`src/rtl/ti_sbox_pkg.sv`:
```
// Shared types and LFSR helpers for the threshold-implementation S-box input stage.
package ti_sbox_pkg;

  localparam logic [15:0] LFSR_POLY     = 16'hB400;
  localparam logic [15:0] LFSR_FALLBACK = 16'hACE1;

  typedef logic [7:0] share_t;

  typedef enum logic [1:0] {
    IDLE = 2'd0,
    MIX  = 2'd1,
    OUT  = 2'd2
  } share_gen_state_t;

  // An all-zero LFSR would never leave zero, so zero is mapped to the fallback value.
  function automatic logic [15:0] lfsr_sanitize(input logic [15:0] v);
    return (v == 16'h0000) ? LFSR_FALLBACK : v;
  endfunction

  function automatic logic [15:0] lfsr_next(input logic [15:0] cur);
    logic [15:0] nxt;
    nxt = (cur >> 1) ^ (cur[0] ? LFSR_POLY : 16'h0000);
    return lfsr_sanitize(nxt);
  endfunction

endpackage

```
`src/rtl/ti_lfsr16.sv`:
```
// Free-running 16-bit Galois mask LFSR with zero-lock guard.
// Optional runtime seed load when TI_SHARE_SEED_LOAD_EN is defined.
module ti_lfsr16 #(
  parameter logic [15:0] SEED = 16'hACE1
) (
  input  logic        clk,
  input  logic        rst_n,
`ifdef TI_SHARE_SEED_LOAD_EN
  input  logic        seed_we,
  input  logic [15:0] seed_data,
`endif
  output logic [15:0] lfsr
);
  import ti_sbox_pkg::*;

  localparam logic [15:0] RESET_VAL = lfsr_sanitize(SEED);

  logic [15:0] lfsr_q;
  logic [15:0] lfsr_d;

  // Next LFSR value: a seed load overrides the regular step.
  always_comb begin
`ifdef TI_SHARE_SEED_LOAD_EN
    if (seed_we) begin
      lfsr_d = lfsr_sanitize(seed_data);
    end else begin
      lfsr_d = lfsr_next(lfsr_q);
    end
`else
    lfsr_d = lfsr_next(lfsr_q);
`endif
  end

  // LFSR state register; steps every cycle regardless of the consumer.
  always_ff @(posedge clk or negedge rst_n) begin
    if (!rst_n) begin
      lfsr_q <= RESET_VAL;
    end else begin
      lfsr_q <= lfsr_d;
    end
  end

  assign lfsr = lfsr_q;

endmodule

```
`src/rtl/ti_share_gen.sv`:
```
// Splits a plaintext byte into three Boolean shares for the TI S-box core.
// Build option TI_SHARE_SEED_LOAD_EN adds the seed_we/seed_data LFSR load port.
module ti_share_gen #(
  parameter logic [15:0] SEED       = 16'hACE1,
  parameter int unsigned MIX_CYCLES = 8
) (
  input  logic        clk,
  input  logic        rst_n,
  input  logic        in_valid,
  input  logic [7:0]  in_data,
  output logic        in_ready,
  output logic        out_valid,
  input  logic        out_ready,
`ifdef TI_SHARE_SEED_LOAD_EN
  input  logic        seed_we,
  input  logic [15:0] seed_data,
`endif
  output logic [7:0]  share0,
  output logic [7:0]  share1,
  output logic [7:0]  share2
);
  import ti_sbox_pkg::*;

  localparam logic [7:0] MIX_LOAD = 8'(MIX_CYCLES - 1);

  logic [15:0]      lfsr_s;
  share_gen_state_t state_q, state_d;
  logic [7:0]       cnt_q, cnt_d;
  share_t           x_q, x_d;
  share_t           share0_q, share0_d;
  share_t           share1_q, share1_d;
  share_t           share2_q, share2_d;
  logic             in_ready_q, in_ready_d;
  logic             out_valid_q, out_valid_d;

  ti_lfsr16 #(
    .SEED (SEED)
  ) u_lfsr (
    .clk       (clk),
    .rst_n     (rst_n),
`ifdef TI_SHARE_SEED_LOAD_EN
    .seed_we   (seed_we),
    .seed_data (seed_data),
`endif
    .lfsr      (lfsr_s)
  );

  // FSM next state, mix counter, plaintext capture and share generation.
  always_comb begin
    state_d  = state_q;
    cnt_d    = cnt_q;
    x_d      = x_q;
    share0_d = share0_q;
    share1_d = share1_q;
    share2_d = share2_q;
    case (state_q)
      IDLE: begin
        if (in_valid && in_ready_q) begin
          x_d     = in_data;
          cnt_d   = MIX_LOAD;
          state_d = MIX;
        end else begin
          state_d = IDLE;
        end
      end
      MIX: begin
        // Shares are written only while out_valid is low, so a presented share never changes.
        if (cnt_q == 8'd0) begin
          share1_d = lfsr_s[7:0];
          share2_d = lfsr_s[15:8];
          share0_d = x_q ^ lfsr_s[7:0] ^ lfsr_s[15:8];
          state_d  = OUT;
        end else begin
          cnt_d = cnt_q - 8'd1;
        end
      end
      OUT: begin
        if (out_ready && out_valid_q) begin
          x_d     = 8'h00;
          state_d = IDLE;
        end else begin
          state_d = OUT;
        end
      end
      default: begin
        x_d     = 8'h00;
        cnt_d   = 8'h00;
        state_d = IDLE;
      end
    endcase
    in_ready_d  = (state_d == IDLE);
    out_valid_d = (state_d == OUT);
  end

  // State, datapath and handshake output registers.
  always_ff @(posedge clk or negedge rst_n) begin
    if (!rst_n) begin
      state_q     <= IDLE;
      cnt_q       <= 8'h00;
      x_q         <= 8'h00;
      share0_q    <= 8'h00;
      share1_q    <= 8'h00;
      share2_q    <= 8'h00;
      in_ready_q  <= 1'b1;
      out_valid_q <= 1'b0;
    end else begin
      state_q     <= state_d;
      cnt_q       <= cnt_d;
      x_q         <= x_d;
      share0_q    <= share0_d;
      share1_q    <= share1_d;
      share2_q    <= share2_d;
      in_ready_q  <= in_ready_d;
      out_valid_q <= out_valid_d;
    end
  end

  assign in_ready  = in_ready_q;
  assign out_valid = out_valid_q;
  assign share0    = share0_q;
  assign share1    = share1_q;
  assign share2    = share2_q;

endmodule

```
`config.mk`:
```
export PLATFORM = ihp-sg13g2
export DESIGN_NAME = ti_share_gen
export DESIGN_NICKNAME = d
export VERILOG_FILES = /design/src/rtl/ti_sbox_pkg.sv /design/src/rtl/ti_lfsr16.sv /design/src/rtl/ti_share_gen.sv
export SDC_FILE = /design/constraint.sdc
export NUM_CORES = 1
export LEC_CHECK = 0
export BUFFER_PORTS_ARGS = -buffer_cell sg13g2_buf_2
export CORE_MARGIN = 20
export CORE_UTILIZATION = 56
export DETAILED_ROUTE_END_ITERATION = 12
export GPL_TIMING_DRIVEN = 0
export PLACE_DENSITY = 0.81
export SLEW_MARGIN = 20
export SYNTH_ARGS = -nofsm -noshare
export SYNTH_HDL_FRONTEND = slang
export SYNTH_HIERARCHICAL = 1
export SYNTH_SLANG_ARGS = --single-unit
```
`constraint.sdc`:
```
create_clock -name clk -period 1.5 [get_ports clk]
set_input_delay 0.075 -clock clk [delete_from_list [all_inputs] [get_ports clk]]
set_output_delay 0.075 -clock clk [all_outputs]
set_load 0.05 [all_outputs]
```
==> out/results.txt, run 1 <==
The tool flagged a number of max-cap violations equal to 0. The mean cell area of the mapped netlist works out to 20.9 µm². The instance count of the mapped netlist came out at 227. The checks that failed: max-fanout violations. Pin count of the biggest net entering global routing: 17. The post-placement cell count came out at 278.

The biggest area contributor in the post-synthesis netlist is sg13g2_dfrbpq_1. At the end of routability-driven placement, the weighted congestion stood at 0.498. Clock-pin slew was measured on the worst setup and hold paths at 30 ps. STA puts the critical path data required time at 1700 ps. The logs give 117 ps for the least setup slack across all paths after layout and 0.0698 for the total global routing track utilization. The routed length per placed instance works out to 26.1 µm.

The tools report the type of destination of the critical path as a flip-flop. For this run the aggregate overflow at the end of global routing stands at 0. The H-tree was split into 4 levels. For the detailed-placement wirelength estimate, the log shows 5.87 mm.

The run finished, with violations left. The buffer levels on the longest clock path is 2, and the headroom to the max-slew limit is 0.848. After synthesis the netlist holds a flip-flop and latch count of 59. The most common cell after layout, fill and taps aside is sg13g2_dfrbpq_1. OpenSTA, run right after detailed placement, puts the worst setup slack at 2.32 ps.

The count of nets left with antenna violations once routing finished came out at 0. For the post-layout instance count excluding filler cells, the log shows 312. The share of the clock period used by the worst path is 0.922, and the maximum fanout along the worst path is 8.

Summing all multi-input logic gate instances after layout gives 1550 µm². The filler cells instantiated in the layout total 333. The floorplan step defined a die boundary enclosing 17500 µm². The tools report the area of the mapped netlist as 4750 µm². At the later pin of the worst-skew pair, clock insertion delay measures 330 ps.

Hold timing on the final database bottoms out at a slack of 37.1 ps. The library cells used most frequently in the layout, excluding fill and tap cells, are 59 x sg13g2_dfrbpq_1, 40 x sg13g2_buf_2, 25 x sg13g2_inv_1. For the Yosys warning count, the log shows 4.

The worst hold path belongs to the class in2reg. Data on the critical path arrives at its endpoint at 1590 ps. The number of I/O pins was 38; the synthesized net count was 239. For this floorplan the total number of well-tap instances is 0.

STA classifies the critical path startpoint as a flip-flop. The number of max-fanout violations in the final report is 1, and the hold violation total from the final report is 0. The routed design uses 176 µm of Metal4 wire.

For the pin with the worst max-slew slack, the measured transition is 380 ps. The region available for standard cell placement spans 7970 µm². The largest voltage drop on the vdd net was 8.06 mV. CTS placed an instance of sg13g2_buf_4 at the clock tree root. The share of synthesized area occupied by flip-flops and latches was 0.608; the count of distinct cell types in the synthesized netlist was 30. Fraction of layout cells with a size suffix above 1: 0.231. The tools report the initial antenna violation count as 0.

Type of the worst setup path: reg2reg. The final net count is 321, and the number of remaining DRC errors is 0. The number of global-route vias before repair was 1961. For this run, the detailed router's first-pass iteration total came to 4. In this run the power density over the cells is 1050 nW/µm². The number of diodes added for antenna fixing was 0; the floorplan die height was 132 µm. The utilization after layout was 0.726; the placement row count was 23. The sink count of the clock tree came out at 59.

The tools report the number of max-slew violations in the final report as 0. Setup repair after global routing left no endpoint under its margin. The highest clock rate is 723 MHz, and the routed length on Metal2 is 4.38 mm. The tools report the static power due to leakage as 185 nW. On the final layout, the worst clock skew is 3.73 ps. Compared with the post-synthesis result, the final layout area differs by 21.7%.

Number of buffers created by CTS: 17. The total length of routed wires was 8.15 mm. Buffers placed on the I/O ports in this run total 37.

The first routing iteration left 95 violations. For the finished layout, the period the worst path requires is 1380 ps. TritonCTS built the clock tree. Summing over every cut layer, the via total after detailed routing is 1862. The routed wire length on Metal3 was 3.59 mm; the starting utilization of the core area was 0.596. Setup violations remaining at the end of the flow were counted as 0. The sequential cell area is 2890 µm².

Summed over all failing endpoints, the final setup total negative slack is 0 ps. The top-area cell type share of the netlist area came out at 0.608. Width of the die: 132 µm. Ranked by total cell area, the synthesized netlist is headed by sg13g2_dfrbpq_1 61%, sg13g2_mux2_1 7.6%, sg13g2_xnor2_1 4.9%. The first global-routing pass estimated 13.1 mm of wire.

After detailed routing, the number of vias per cell comes to 5.97.
## path summary, 6_finish.rpt
check / startpoint / to / slack (ps) / cells past startpoint
max: state_q[0] / share0[2] / 120 / 9
min: in_valid / x_q[1] / 40 / 5
max reg2reg: state_q[0] / share0[2] / 120 / 9
min reg2reg: u_lfsr/lfsr[4] / u_lfsr/lfsr[3] / 220 / 0
max in group asynchronous: rst_n / share1[1] / 820 / 4
min in group asynchronous: rst_n / u_lfsr/lfsr[7] / 140 / 2
## kinds of logic (layout without fill, tap and decap cells)
family / Yosys count / in the layout / share of synthesized area
xor+xnor: 18 / 18 / 0.0550
mux: 24 / 24 / 0.0931
compound gates: 29 / 29 / 0.0572
simple gates: 64 / 64 / 0.121
buf+inv: 33 / 118 / 0.0653
flops: 59 / 59 / 0.608
## power by group
part	switching [W]	internal (W)	total, W
combinational	0.00110	0.000738	0.00184
sequential	0.000186	0.00278	0.00297
clock	0.000438	0.000811	0.00125
total	0.00172	0.00433	0.00605
## synth_stat cells
library cell / count
sg13g2_dfrbpq_1: 59
sg13g2_o21ai_1: 21
sg13g2_inv_1: 20
sg13g2_mux2_1: 20
sg13g2_nor2_1: 17
sg13g2_xnor2_1: 16
sg13g2_nand2_1: 15
sg13g2_nand3_1: 9
sg13g2_buf_1: 8
sg13g2_a21oi_1: 4
sg13g2_mux2_2: 4
sg13g2_nor2b_1: 4
sg13g2_a22oi_1: 3
sg13g2_nor4_1: 3
sg13g2_and2_1: 2
sg13g2_buf_16: 2
sg13g2_buf_4: 2
sg13g2_nand2b_1: 2
sg13g2_nand4_1: 2
sg13g2_nor3_1: 2
sg13g2_nor3_2: 2
sg13g2_xor2_1: 2
sg13g2_a21o_1: 1
sg13g2_and2_2: 1
sg13g2_buf_8: 1
sg13g2_nand2b_2: 1
sg13g2_nand3b_1: 1
sg13g2_nor2b_2: 1
sg13g2_nor4_2: 1
sg13g2_or3_1: 1
## per-stage QoR
step / instance area (µm²) / power (W)
finish: 5780 / 0.00605
floorplan: 4750 / 0.00426
CTS: 5760 / 0.00607
global placement: 5090 / 0.00470
global route: 5780 / 0.00631
detailed placement: 5190 / 0.00478
## layout make-up
| class | count | area share |
|---|---|---|
| Sequential cell | 59 | 0.500 |
| Multi-Input combinational cell | 135 | 0.269 |
| Timing Repair Buffer | 63 | 0.106 |
| Clock buffer | 17 | 0.0678 |
| Buffer | 13 | 0.0348 |
| Inverter | 20 | 0.0188 |
| Clock inverter | 5 | 0.00471 |
## per-layer routing
layer,part of all wire,GRT usage,vias to the layer above
Metal1,-,-,971
Metal3,0.44,0.107,47
Metal5,0,0,-
Metal4,0.022,0,0
Metal2,0.54,0.182,844
## timing repair
item	4_1_cts	5_1_grt
setup endpoints to repair	16	16
pin swaps	0	0
setup buffers	0	3
hold endpoints to repair	9	0
gates resized for setup	2	1
hold buffers	9	0
## state kept, by name (all words and copies together) (netlist names)
name / flops
cnt_q: 8
x_q: 8
share1: 8
out_valid: 1
in_ready: 1
share0: 8
u_lfsr/lfsr: 16
state_q: 1
share2: 8
## worst max-delay path, stage by stage, from the launching register on
cell and delay, ps:
sg13g2_dfrbpq_1 170, sg13g2_buf_4 90, sg13g2_buf_2 120, sg13g2_nor2b_2 150
sg13g2_and2_2 160, sg13g2_nand2b_2 60, sg13g2_buf_8 100, sg13g2_buf_16 80
sg13g2_buf_2 140, sg13g2_mux2_1 170
Power figures use the tool's default switching activity.
==> inputs of run 2 (changes only) <==
- CORE_ASPECT_RATIO: unset -> 1.1
==> run 2 against run 1 <==
The run still ends with max-fanout violations unresolved; worst setup slack got worse by 46 ps; clock power barely moved; total power fell by 0.78%; non-clock buffer count fell by 2; sequential share of layout area rose by 0.14 points; die area barely moved; largest cell class unchanged; largest power group unchanged; cell area fell by 0.28%; core utilization rose by 0.21 points; first-iteration DRC count rose by 9.5%; worst hold slack got worse by 4.7 ps; clock skew barely moved; sequential power barely moved.
==> out/results.txt, run 2 (same netlist as run 1, synthesis figures left out) <==
At the pin with the least slew margin, the transition time is 363 ps. The critical path ends at share0[7]. Counting cells, the worst reg-to-reg path comes to 9. The run gives 0 as the hold violation total from the final report.

In this run the power density over the cells is 1040 nW/µm². For this design the static power due to leakage is 185 nW. After the last flow step, the layout net total stands at 319. The run finished, with violations left. The minimum clock period came out at 1430 ps. The number of I/O pins is 38, and the number of buffers created by CTS is 17.

The worst setup path is captured at a flip-flop. Class of the tightest hold or removal check: in2reg. Routability congestion estimate from global placement: 0.480. The first global-routing pass estimated 12.2 mm of wire.

The tools report the number of violations reported at the end of detailed-routing iteration 0 as 104. The area used by multi-input combinational logic is 1550 µm², and the sequential cell area is 2890 µm². The root buffer cell chosen for the clock tree is sg13g2_buf_4. The run gives 6.88 mV as the largest voltage drop on the vdd net.

The run gives 0.0659 as the total global routing track utilization. The critical path in this run is classified as reg2reg. The width of the die is 128 µm, and the highest clock rate is 700 MHz. The tools report the signal arrival time at the worst endpoint as 1640 ps. TritonCTS built the clock tree. The clock arrives with 4.19 ps of skew. The fraction of layout cells with a size suffix above 1 was 0.229; the power after layout was 0.00601 W. The tools report the type of origin of the critical path as a flip-flop. In this run the standard cell core region covers 7930 µm².

The number of max-fanout violations in the final report is 1. Setup violations remaining at the end of the flow were counted as 0. Reg-to-reg startpoint: state_q[0]. The H-tree was split into 4 levels. The logs give 59 for the sink count of the clock tree and 0.855 for the headroom to the max-slew limit. Wires add up to 7.69 mm.

The number of max-slew violations in the final report is 0, and the routed length per placed instance is 24.8 µm. The number of remaining DRC errors is 0, and the number of global-route vias before repair is 1947. The capture point of the worst reg-to-reg path is share0[7]. The design received a total of 0 well taps at floorplan. The share of the clock period used by the worst path was 0.953; the final worst hold slack was 32.4 ps. The register with the most flip-flops in the layout has 16 of them. In this run the worst path has a maximum fanout of 8. The worst hold path begins at in_valid. The final reports fail on max-fanout violations.

Setup repair after global routing left no endpoint under its margin. The per-cell via count in the routed design works out to 5.75. The run gives 0.600 as the starting utilization of the core area. The HPWL after detailed placement is 5.79 mm. Global routing finished with a remaining overflow of 0.

In the layout the commonest cells are 59 x sg13g2_dfrbpq_1, 39 x sg13g2_buf_2, 25 x sg13g2_inv_1. The setup TNS is 0 ps, and the die footprint is 17500 µm². The clock insertion delay at the later pin of the skew report is 330 ps. Number of buffer cells added on primary ports: 37. The routed layout has 1782 vias. The number of antenna-violating nets in the routed design was 0; the post-placement cell count was 279.

Before antenna repair, the detailed router went through 4 iterations. The fill cell instance count of the final layout was 321. Row generation in the floorplan step produced 24 rows. Tracing the worst setup path back leads to its startpoint at state_q[0]. The tools report the pin count of the biggest net entering global routing as 17.

For the buffer levels on the longest clock path, the log shows 2. The most common cell after layout, fill and taps aside is sg13g2_dfrbpq_1. The worst register-to-register path has a setup slack of 70 ps.

At the worst endpoint, the required time is 1710 ps. The finished layout holds 310 standard cells, fillers aside. The repair_antennas step left the layout with diodes totalling 0. Compared with the post-synthesis result, the final layout area differs by 21.3%.

Max-cap violations in this run came to 0. Measured along the y axis, the die boundary spans 137 µm. The logs give 0 for the initial antenna violation count and 0.728 for the utilization after layout. The clock transition at the register clock pins on the worst setup and hold paths after CTS works out to 30 ps.
## run 2: changes by cell type in the layout (fill, tap and decap cells not counted), sizes merged
cell,previous run,this run
buf,84,82
## run 2: worst min-delay path by stage
| stage | to | slack, ps | cells past startpoint |
|---|---|---|---|
| 6_report | x_q[1] | 30 | 5 |
| 5_1_grt | u_lfsr/lfsr[7] | 30 | 2 |
| 4_1_cts | x_q[1] | 20 | 5 |
| 3_5_place_dp | u_lfsr/lfsr[3] | 210 | 0 |
| 3_3_place_gp | u_lfsr/lfsr[3] | 210 | 0 |
| 2_1_floorplan | cnt_q[0] | 170 | 0 |
## run 2: stage by stage
stage | cell area, µm² | worst slack, ps
global route | 5770 | 2.22
floorplan | 4750 | 401
global placement | 5090 | 403
CTS | 5770 | 13.5
finish | 5770 | 70.9
detailed placement | 5200 | 21.8
## run 2: layout make-up
class,instances,share of cell area
flip-flops and latches,59,0.501
plain buffers,13,0.0349
repair buffers,61,0.103
multi-input cells,135,0.269
clock buffers,17,0.0679
clock inverters,5,0.00472
inverters,20,0.0189
## run 2: worst max-delay path: stages, from the launching register on
cell and delay [ps]:
sg13g2_dfrbpq_1 180, sg13g2_buf_4 90, sg13g2_buf_1 160, sg13g2_nor2b_2 190, sg13g2_and2_2 160, sg13g2_nand2b_2 60, sg13g2_buf_8 100, sg13g2_buf_16 80
sg13g2_buf_2 140, sg13g2_mux2_1 160
## run 2: layer usage
metal	up-vias	routed length, µm	global-route usage	part of all wire
Metal5	-	0	0	0
Metal4	0	131	0.00193	0.017
Metal3	19	3410	0.101	0.44
Metal2	797	4140	0.169	0.54
Metal1	966	-	-	-
## run 2: what timing repair did
item                                   CTS  global route
resized for setup                        1             1
endpoints found under the hold margin    9             0
cloned                                   0             0
setup endpoints to repair                2             8
pin swaps                                0             0
hold buffers                             9             0
setup buffers                            0             0
## run 2: power breakdown
group / total (W) / internal, W / switching (W)
Clock: 0.00126 / 0.000811 / 0.000447
Sequential: 0.00296 / 0.00278 / 0.000179
Combinational: 0.00179 / 0.000721 / 0.00106
==> inputs of run 3 (changes only) <==
- CELL_PAD_IN_SITES_DETAIL_PLACEMENT: unset -> 1
- CELL_PAD_IN_SITES_GLOBAL_PLACEMENT: unset -> 1
- CORE_UTILIZATION: 56 -> 47
- CTS_CLUSTER_SIZE: unset -> 4
- PLACE_DENSITY: 0.81 -> unset
- PLACE_DENSITY_LB_ADDON: unset -> 0.1
==> run 3 against run 2 <==
Clock power about the same; global-route usage decreased by 0.15 points; the flow still finishes with violations (max-fanout violations); first-iteration DRC count decreased by 19%; sequential cell count unchanged; sequential power about the same; largest power group unchanged; worst setup slack improved by 80 ps.
==> out/results.txt, run 3 (same netlist as run 1, synthesis figures left out) <==
The logs give 1560 ps for the signal arrival time at the worst endpoint and 741 MHz for the highest clock rate. Data on the critical path is required at its endpoint by 1710 ps. Setup repair after global routing left no endpoint under its margin. The global routing stage identified its most utilized layer as Metal2.

The analysis attributes to cell leakage a power of 264 nW. The finished layout cell area was 5760 µm²; the sink count of the clock tree was 59. The final clock skew was 4.54 ps; the count of cells along the worst hold path was 5.

In this run the core area contains 27 standard-cell rows. The width of the die is 136 µm. The measured slew at the worst slew-check pin was 373 ps; the setup TNS was 0 ps.

After detailed routing, the number of remaining DRC violations is 0. The worst setup path is captured at a flip-flop. Measured in cells, the most critical reg-to-reg path has a length of 9.

Clock-pin slew was measured on the worst setup and hold paths at 30 ps. Max-cap violations in this run came to 0. The hold violation total from the final report is 0.

Dominant delay contributor by cell family on the critical path: buffers and inverters. The tools report the initial antenna violation count as 0. The number of diodes added for antenna fixing was 0. For this design the top-level I/O count stands at 38. The setup path with the least slack is of type reg2reg. Port buffering added 37 buffers. Entering global routing, the biggest net connects 17 pins.

For the final net count, the log shows 318. Number of buffers created by CTS: 17. The cell that appears most often on the critical path is sg13g2_buf_2. The worst-case IR drop observed on VDD is 11.6 mV. The final route contains 1766 vias. The smallest clock period supported by the final layout is computed as 1350 ps. The path with the worst hold slack has its endpoint at x_q[0]. Traced cell by cell, the critical path runs through buf_4, buf_2, nor2b_2, and2_2, nand2b_2, buf_8, buf_16, buf_2, mux2_1. The flow ran to the end, but the final reports show violations.

The tools report the type of origin of the critical path as a flip-flop. In this run the register-to-register setup slack is 150 ps. The run gives 0.488 as the starting utilization of the core area. The die is 145 µm tall. The number of optimization iterations in the first detailed-route pass came out at 5. The checks that failed: max-fanout violations. The post-placement cell count is 278. The tools report the global routing Metal4 resource utilization as 0. The tools report the start point of the worst hold path as in_valid. TritonCTS built the clock tree.

The cell at the slowest stage of the critical path was sg13g2_dfrbpq_1. After the first detailed-routing iteration, the DRC count stood at 84. The headroom to the max-slew limit is 0.851, and the number of global-route vias before repair is 1987. Setup violations remaining at the end of the flow were counted as 0. The tools report the reg-to-reg startpoint as state_q[0].

The growth of design area from synthesis to finish is 21.2%, and the utilization after layout is 0.591. The die footprint is 19800 µm². The logs give 1 for the number of max-fanout violations in the final report and 0.488 for the routability congestion estimate from global placement. For the post-layout instance count excluding filler cells, the log shows 309. Detailed placement finished with a half-perimeter wire length of 6.29 mm.

The logs give 0 for the number of well-tap cells placed and 53.7 ps for the final worst hold slack. In this run the power density over the cells is 1050 nW/µm². Class of the tightest hold or removal check: in2reg. For this run the aggregate overflow at the end of global routing stands at 0. The core region is 9750 µm².

The wire length of the first global-routing pass is 13.6 mm, and the total global routing track utilization is 0.0644. The register with the most flip-flops in the layout has 16 of them. For the Metal3 track utilization from global routing, the log shows 0.0921.

In the layout the commonest cells are 59 x sg13g2_dfrbpq_1, 40 x sg13g2_buf_2, 25 x sg13g2_inv_1. The longest clock path from root to sink contains 2 buffers. For the worst-skew pair, the clock arrives at the later sink with an insertion delay of 330 ps. The run gives 0.174 as the global routing Metal2 resource utilization.

The worst register-to-register path ends at share2[2]. Along the worst path, the maximum fanout reaches 8. Fraction of layout cells with a size suffix above 1: 0.233.

In the routed layout, each cell is associated on average with a via count of 5.72. The number of max-slew violations in the final report was 0. The total length of routed wires is 8.56 mm.

The share of the clock period used by the worst path came out at 0.899. Number of antenna-violating nets in the routed design: 0. The tree is rooted in a sg13g2_buf_4.

The clock tree synthesis step divided the H-tree into 4 levels. The number of buffers and inverters on the critical path is 5. The placed instances occupy a cell area of 5190 µm². The routed length per placed instance is 27.7 µm, and the delay contributed by the slowest stage of the critical path is 170 ps. Most common cell after layout, fill and taps aside: sg13g2_dfrbpq_1.
-- run 3: changes by cell type in the layout (fill, tap and decap cells not counted) --
cell and delta:
sg13g2_buf_1 -2, sg13g2_buf_2 +1
-- run 3: worst max path at each step --
stage                     from   endpoint  slack, ps  cells past startpoint
finish              state_q[0]  share2[2]        150                      9
global route        state_q[0]  share2[2]         40                      9
CTS                 state_q[0]  share2[1]         50                      9
detailed placement  state_q[0]  share2[1]        -10                      9
global placement      cnt_q[0]  share0[1]        360                      6
floorplan            out_valid  share0[0]        400                      7
-- run 3: where the power goes --
part / total, W / internal, W / switching, W
clock: 0.00126 / 0.000811 / 0.000449
combinational: 0.00180 / 0.000724 / 0.00108
sequential: 0.00297 / 0.00278 / 0.000186
-- run 3: area by class of cell --
class                      instances  area [µm²]
inverter                          20         109
fill                             600        3990
multi-input combinational        135        1550
buffer                            13         201
clock inverter                     5        27.2
clock buffer                      17         392
timing repair buffer              60         590
sequential                        59        2890
-- run 3: layer usage --
| metal | up-vias | routed length, µm |
|---|---|---|
| Metal1 | 959 | - |
| Metal2 | 793 | 5270 |
| Metal3 | 14 | 3240 |
| Metal4 | 0 | 45 |
| Metal5 | - | 0 |
-- run 3: worst register-to-register path, stage delays in order (launching register included) --
cell	delay, ps
sg13g2_dfrbpq_1	170
sg13g2_buf_4	90
sg13g2_buf_2	120
sg13g2_nor2b_2	150
sg13g2_and2_2	160
sg13g2_nand2b_2	60
sg13g2_buf_8	100
sg13g2_buf_16	80
sg13g2_buf_2	140
sg13g2_mux2_1	160
-- run 3: per-stage QoR --
step	power, W	setup slack (ps)
2_1_floorplan	0.00426	401
3_3_place_gp	0.00474	364
3_5_place_dp	0.00480	-13.0
4_1_cts	0.00608	46.5
5_1_grt	0.00630	43.4
6_report	0.00603	151
-- run 3: what timing repair did --
item                                   CTS  global route
hold buffers                             9             0
setup buffers                            0             0
endpoints found under the hold margin    9             0
pin swaps                                0             0
resized for setup                        2             1
setup endpoints to repair               16            16
